===== config.mk =====
export PLATFORM = ihp-sg13g2
export DESIGN_NAME = keypad_scanner
export DESIGN_NICKNAME = d
export VERILOG_FILES = /design/src/rtl/keypad_scanner.sv
export SDC_FILE = /design/constraint.sdc
export NUM_CORES = 1
export LEC_CHECK = 0
export ABC_AREA = 0
export BUFFER_PORTS_ARGS = -buffer_cell sg13g2_buf_2
export CAP_MARGIN = 10
export CORE_MARGIN = 20
export CORE_UTILIZATION = 53
export CTS_CLUSTER_SIZE = 6
export DETAILED_ROUTE_END_ITERATION = 8
export PLACE_DENSITY_LB_ADDON = 0.2
export RECOVER_POWER = 100
export SETUP_SLACK_MARGIN = 0.05
export SKIP_LAST_GASP = 1
export SYNTH_ARGS = -nofsm -noshare
export SYNTH_HDL_FRONTEND = slang
export SYNTH_SLANG_ARGS = --single-unit
export TNS_END_PERCENT = 50

===== constraint.sdc =====
create_clock -name clk -period 1.99 [get_ports clk]
set_input_delay 0.199 -clock clk [delete_from_list [all_inputs] [get_ports clk]]
set_output_delay 0.199 -clock clk [all_outputs]
set_load 0.03 [all_outputs]

===== src/rtl/keypad_scanner.sv =====
// 3x4 keypad scanner: column drive, row synchronizer, whole-scan debounce, one-cycle key events.
// Define KEYPAD_MULTI_REJECT_EN to treat simultaneous presses as no key (default: lowest index wins).
`timescale 1ns/1ps
module keypad_scanner #(
  parameter int unsigned SCAN_DIV       = 1000,
  parameter int unsigned DEBOUNCE_SCANS = 4
) (
  input  logic       clk,
  input  logic       reset_n,
  input  logic [3:0] key_row,
  output logic [2:0] key_col,
  output logic [3:0] key_code,
  output logic       key_valid,
  output logic       key_held
);

  localparam int unsigned DwellW = (SCAN_DIV > 1) ? $clog2(SCAN_DIV) : 1;
  localparam logic [3:0]  NoKey  = 4'hF;
  localparam logic [3:0]  DbMax  = 4'(DEBOUNCE_SCANS);

  logic [3:0]        row_s1_q, row_s2_q;
  logic [DwellW-1:0] dwell_q, dwell_d;
  logic [1:0]        col_q, col_d;
  logic [2:0][3:0]   snap_q, snap_d;
  logic              scan_done_q, scan_done_d;
  logic [3:0]        last_q, last_d, acc_q, acc_d, cnt_q, cnt_d;
  logic [3:0]        key_code_d;
  logic              key_valid_d, key_held_d;
  logic              last_dwell;
  logic [11:0]       press;
  logic [3:0]        result;

  function automatic logic [3:0] key_of(input int idx);
    logic [3:0] code;
    case (idx)
      9:       code = 4'hA;
      10:      code = 4'h0;
      11:      code = 4'hB;
      default: code = 4'(idx + 1);
    endcase
    return code;
  endfunction

  assign last_dwell = (dwell_q == DwellW'(SCAN_DIV - 1));

  always_comb begin
    unique case (col_q)
      2'd1:    key_col = 3'b101;
      2'd2:    key_col = 3'b011;
      default: key_col = 3'b110;
    endcase
  end

  // Capture at the end of the dwell so the 2-flop sync latency stays inside the column window.
  always_comb begin
    dwell_d     = dwell_q + DwellW'(1);
    col_d       = col_q;
    snap_d      = snap_q;
    scan_done_d = 1'b0;
    if (last_dwell) begin
      dwell_d = '0;
      col_d   = (col_q == 2'd2) ? 2'd0 : col_q + 2'd1;
      case (col_q)
        2'd1:    snap_d[1] = row_s2_q;
        2'd2:    snap_d[2] = row_s2_q;
        default: snap_d[0] = row_s2_q;
      endcase
      scan_done_d = (col_q == 2'd2);
    end
  end

  always_comb begin
    press = '0;
    for (int r = 0; r < 4; r++) begin
      for (int c = 0; c < 3; c++) begin
        press[3*r+c] = ~snap_q[c][r];
      end
    end
    result = NoKey;
    for (int i = 11; i >= 0; i--) begin
      if (press[i]) result = key_of(i);
    end
`ifdef KEYPAD_MULTI_REJECT_EN
    if ($countones(press) > 1) result = NoKey;
`endif
  end

  always_comb begin
    last_d      = last_q;
    cnt_d       = cnt_q;
    acc_d       = acc_q;
    key_code_d  = key_code;
    key_held_d  = key_held;
    key_valid_d = 1'b0;
    if (scan_done_q) begin
      if (result != last_q) begin
        last_d = result;
        cnt_d  = 4'd1;
      end else begin
        cnt_d = (cnt_q >= DbMax) ? DbMax : cnt_q + 4'd1;
      end
      if (cnt_d == DbMax && last_d != acc_q) begin
        acc_d = last_d;
        if (last_d != NoKey) begin
          key_code_d  = last_d;
          key_valid_d = 1'b1;
          key_held_d  = 1'b1;
        end else begin
          key_held_d = 1'b0;
        end
      end
    end
  end

  always_ff @(posedge clk or negedge reset_n) begin
    if (!reset_n) begin
      row_s1_q    <= 4'hF;
      row_s2_q    <= 4'hF;
      dwell_q     <= '0;
      col_q       <= 2'd0;
      snap_q      <= {3{4'hF}};
      scan_done_q <= 1'b0;
      last_q      <= NoKey;
      acc_q       <= NoKey;
      cnt_q       <= 4'd0;
      key_code    <= 4'h0;
      key_valid   <= 1'b0;
      key_held    <= 1'b0;
    end else begin
      row_s1_q    <= key_row;
      row_s2_q    <= row_s1_q;
      dwell_q     <= dwell_d;
      col_q       <= col_d;
      snap_q      <= snap_d;
      scan_done_q <= scan_done_d;
      last_q      <= last_d;
      acc_q       <= acc_d;
      cnt_q       <= cnt_d;
      key_code    <= key_code_d;
      key_valid   <= key_valid_d;
      key_held    <= key_held_d;
    end
  end

endmodule


; ---- After elaboration in Yosys (flattened, before gate mapping)
; Cells that the tools add are included.
[classes]
addsub = 3
order_cmp = 1
eq_ne = 7
n_mux = 24
bitwise_logic = 1
reduce_logical = 7
[ops]
columns = cell, n
row1 = 2-to-1 mux 4 bit, 16
row2 = "adder 10 x 1 -> 10 bit, second input constant", 1
row3 = "== test 10 bit, second input constant", 1
row4 = 2-to-1 mux 10 bit, 1
row5 = inequality test 4 bit, 2
row6 = AND reduction 2 bit, 4
row7 = one-hot mux 3 bit (2 select lines), 1
row8 = "adder 4 x 1 -> 4 bit, second input constant", 1
row9 = "== test 4 x 3 -> 1 bit, second input constant", 1
row10 = "greater-or-equal comparator 4 x 3 -> 1 bit, second input constant", 1
row11 = 2-to-1 mux 1 bit, 4
row12 = "inequality test 4 bit, second input constant", 1
row13 = 2-to-1 mux 3 bit, 1
row14 = AND reduction 3 bit, 1
row15 = "adder 2 x 1 -> 2 bit, second input constant", 1
row16 = "== test 2 x 1 -> 1 bit, second input constant", 1
row17 = "== test 2 bit, second input constant", 1
row18 = 2-to-1 mux 2 bit, 1
row19 = OR reduction 2 bit, 1
row20 = logical AND 1 bit, 1
row21 = inverter 1 bit, 1
[word_totals]
regBits = 51
in_bits = 6
output_inout_bits = 9
wordCells = 57

; ---- Depth between registers and ports, before layout
[logic_depth]
depth_word = 19
mapped_depth = 7
mapped_depth_nobuf = 7

; ---- Worst setup path before layout
; OpenSTA, ideal clock, no wires.
[synth_path]
kind = register to register
start = register snap_q[5] (netlist name)
end = register key_code[0]
setup_time_ps = 122
arrival_ps = 1442
t_required_ps = 1868
path_slack_ps = 425
stages_incl_launch_ff = 8
n_path_buf = 0
period_less_slack_ps = 1565
cell_sequence = dfrbpq_1 -> or4_1 -> a21o_2 -> or3_1 -> a221oi_1 -> nand3_1 -> nor3_2 -> mux2_1
[synth_between]
elab_chain_cells = 11
elab_cells_between_ends = 15
classes_between = eq/ne: 4 / mux: 9 / reduce/logical: 2
[synth_lines]
columns = element, line_no
row1 = start: declaration, 24  ; logic [2:0][3:0] snap_q, snap_d;
row2 = start signal: assignment, 121  ; snap_q <= {3{4'hF}};
row3 = start signal: assignment, 134  ; snap_q <= snap_d;
row4 = 2-to-1 mux 4 bit (*) (5 in a row), 81  ; if (press[i]) result = key_of(i);
row5 = inequality test 4 bit, 96  ; if (result != last_q) begin
row6 = 2-to-1 mux 4 bit, 96
row7 = 2-to-1 mux 4 bit, 95  ; if (scan_done_q) begin
row8 = == test 4 x 3 -> 1 bit / inequality test 4 bit (equally long branches), 102  ; if (cnt_d == DbMax && last_d != acc_q) begin
row9 = logical AND 1 bit, 102
row10 = AND reduction 3 bit (no source line), --
row11 = end signal: assignment, 139  ; key_code <= key_code_d;
row12 = end: declaration, 12  ; output logic [3:0] key_code,
; Every way passes the cells marked *; elsewhere a longest branch is shown, timed or not. The select of a mux whose other input is x is not followed.
; A chain may end at the register's enable or synchronous reset.

; ---- Final worst setup path
[layout_path]
start = register snap_q[5] (netlist name)
end = register key_code[2]
; Same word-level chain as after synthesis.

==> impl_metrics.env <==
export IMPL_nWellTaps=0
export IMPL_diodes=0
export IMPL_gr_total_overflow=0
export IMPL_p_leak_nw=201
export IMPL_synth_area_per_cell_sq_um=20.3
export IMPL_cts_tree="done"
export IMPL_drt_iter0_drc=112
export IMPL_die_w_um=128
export IMPL_grt_pass1_vias=1622
export IMPL_drv_cap=0
export IMPL_synth_nets=208
export IMPL_fin_skew_ps=5.21
export IMPL_p_per_area_nw_per_um2=398
export IMPL_reg2regPathDepth=7
export IMPL_die_area_sq_um=16400
export IMPL_cts_buffer_depth=2
export IMPL_antenna_left=0
export IMPL_final_seq_area_sq_um=2450
export IMPL_syn_to_final_growth_pct=7.61
export IMPL_io_pins=15
export IMPL_status="complete, no violations"
export IMPL_synthCells=202
export IMPL_hp_class="primary input to register"
export IMPL_ys_ff_latch=50
export IMPL_fin_crit_ps=1830
export IMPL_drive_gt1_frac=0.0833
export IMPL_numCtsBuffers=9
export IMPL_ys_warn_count=1
export IMPL_postCtsSetupRepairBufs=0
export IMPL_slew_headroom=0.870
export IMPL_gp_congestion=0.503
export IMPL_path_max_fanout=5
export IMPL_insertion_delay_ps=230
export IMPL_crit_arrival_ps=1940
export IMPL_cp_cell_sequence="or4_1 -> a21o_1 -> or3_1 -> a221oi_1 -> nand3_1 -> nor3_2 -> mux2_1"
export IMPL_startpoint_type="register"
export IMPL_swShare=0.129
export IMPL_power_frac_comb=0.011
export IMPL_path_class="register to register"
export IMPL_post_dp_hpwl_um=4470
export IMPL_numClockSinks=50
export IMPL_start_util=0.565
export IMPL_whs_path_depth=2
export IMPL_clk_pin_slew_ps=50
export IMPL_wl_per_cell_um=24.3
export IMPL_setup_viol=0
export IMPL_max_freq_mhz=546
export IMPL_setup_ws_ps=159
export IMPL_hold_violations=0
export IMPL_grt_max_degree=9
export IMPL_track_usage=0.0534
export IMPL_first_pass_iters=4
export IMPL_antenna_found_initial=0
export IMPL_setup_tns_ps=0
export IMPL_syn_area_sq_um=4100
export IMPL_peakVddDrop_mv=2.60
export IMPL_cp_data_required_time_ps=2100
export IMPL_p_switching_mw=0.227
export IMPL_drv_fanout=0
export IMPL_synth_distinct_cells=32
export IMPL_vias=1572
export IMPL_p_int_mw=1.53
export IMPL_slew_violations=0
export IMPL_end_kind="register"
export IMPL_cts_root_buf="buf_4"
export IMPL_rsz0062_at_grt="no"
export IMPL_placed_area_sq_um=4280
export IMPL_htreeDepth=3
export IMPL_layout_nets=242
export IMPL_grt_pass1_wl_um=9700
export IMPL_drc=0
export IMPL_dp_slack_ps=231
export IMPL_seq_power_share=0.769
export IMPL_hold_buffers=0
export IMPL_viasPerCell=6.55
export IMPL_multi_input_area_sq_um=1520
export IMPL_p_clk_frac=0.220
export IMPL_ys_seq_area_frac=0.597
export IMPL_cts_resized=0
export IMPL_postLayoutCellArea_sq_um=4410
export IMPL_drt_wl_total_um=5830
export IMPL_die_height_um=128
export IMPL_worst_pin_slew_ps=327
export IMPL_fillers=372
export IMPL_fp_coreArea_sq_um=7260
export IMPL_portBuffers=14
export IMPL_cp_slowest_cell="nand3_1"
export IMPL_fin_crit_sh=0.920
export IMPL_cpPeakStageDelay_ps=290
export IMPL_rows=22
layout by cell type, fill, tap and decap left out, drive strengths merged:
cell    count
buf        33
and4        2
nand3       6
nand3b      1
and2        1
nand2b      9
or4         1
or3         3
nor4        8
xor2        6
nor2       12
inv        25
a21oi       9
nor3        6
o21ai      10
mux2       20
dfrbpq     50
nand2      11
and3        3
a221oi      2
or2         5
nor2b       3
a21o        5
a22oi       3
xnor2       6
layer usage:
metal | global-route usage | routed length, um | vias to the layer above
Metal5 | 0 | 0 | -
Metal4 | 0.00175 | 222 | 0
Metal1 | - | - | 809
Metal2 | 0.142 | 3190 | 712
Metal3 | 0.0777 | 2420 | 51
through the flow:
stage	util	hold slack [ps]	power (mW)	std cells
finish	0.608	73.6	1.76	240
global route	0.608	50.1	1.80	240
CTS	0.611	62.7	1.77	240
detailed placement	0.589	184	1.39	225
global placement	0.589	185	1.39	225
floorplan	-	184	1.37	202
final timing paths:
| path | startpoint | endpoint | slack, ps |
|---|---|---|---|
| setup / recovery | snap_q[5] | key_code[2] | 160 |
| hold / removal | key_row[1] | row_s1_q[1] | 70 |
| setup reg to reg | snap_q[5] | key_code[2] | 160 |
| hold reg to reg | row_s1_q[2] | row_s2_q[2] | 200 |
| max in group asynchronous | reset_n | snap_q[6] | 1080 |
| min in group asynchronous | reset_n | dwell_q[7] | 280 |
synth_stat cells, drive strengths merged:
cell / number / share of area
buf: 1 / 0.0057
or3: 3 / 0.0097
nand3b: 1 / 0.0031
nor2: 12 / 0.022
a221oi: 2 / 0.0071
nand3: 6 / 0.013
nor2b: 3 / 0.0075
mux2: 20 / 0.088
xor2: 6 / 0.021
a21o: 5 / 0.016
and3: 3 / 0.0093
a21oi: 9 / 0.020
and4: 2 / 0.0071
dfrbpq: 50 / 0.60
and2: 1 / 0.0022
a22oi: 3 / 0.0079
nand2b: 9 / 0.020
nor3: 6 / 0.017
xnor2: 6 / 0.021
nor4: 8 / 0.021
o21ai: 10 / 0.022
nand2: 11 / 0.020
inv: 19 / 0.025
or2: 5 / 0.012
or4: 1 / 0.0035
power groups by stage:
stage	clock (mW)	sequential [mW]	combinational, mW
2_1_floorplan	0	1.37	0.000542
3_3_place_gp	0	1.37	0.0184
3_5_place_dp	0	1.37	0.0193
4_1_cts	0.399	1.35	0.0194
5_1_grt	0.431	1.35	0.0209
6_report	0.387	1.35	0.0186
worst max-delay path, delay by kind of cell, from the launching register on:
kind,cells,cell delay (ps)
flip-flops,1,220
multiplexers,1,210
AND/OR/NAND/NOR,4,880
AO/OA/AOI/OAI,2,400
cell families (layout without fill, tap and decap cells):
kind of cell,count (synthesis),after routing,share of synthesized area
muxes,20,20,0.0885
buffers and inverters,20,58,0.0310
DFF,50,50,0.597
and+or+nand+nor,71,71,0.168
AOI/OAI and AO/OA,29,29,0.0730
xor gates and xnor gates,12,12,0.0425
state kept, by name, indices dropped and copies added (netlist names):
| name | count |
|---|---|
| acc_q | 4 |
| cnt_q | 3 |
| col_q | 2 |
| dwell_q | 10 |
| key_code | 4 |
| key_held | 1 |
| key_valid | 1 |
| last_q | 4 |
| row_s1_q | 4 |
| row_s2_q | 4 |
| scan_done_q | 1 |
| snap_q | 12 |
area by class of cell:
class	count	share of cell area
inverters	19	0.0234
flip-flops and latches	50	0.555
clock inverters	6	0.00740
repair buffers	24	0.0411
clock buffers	9	0.0296
multi-input cells	132	0.344
Note: power is estimated with default switching activity, not from simulation.
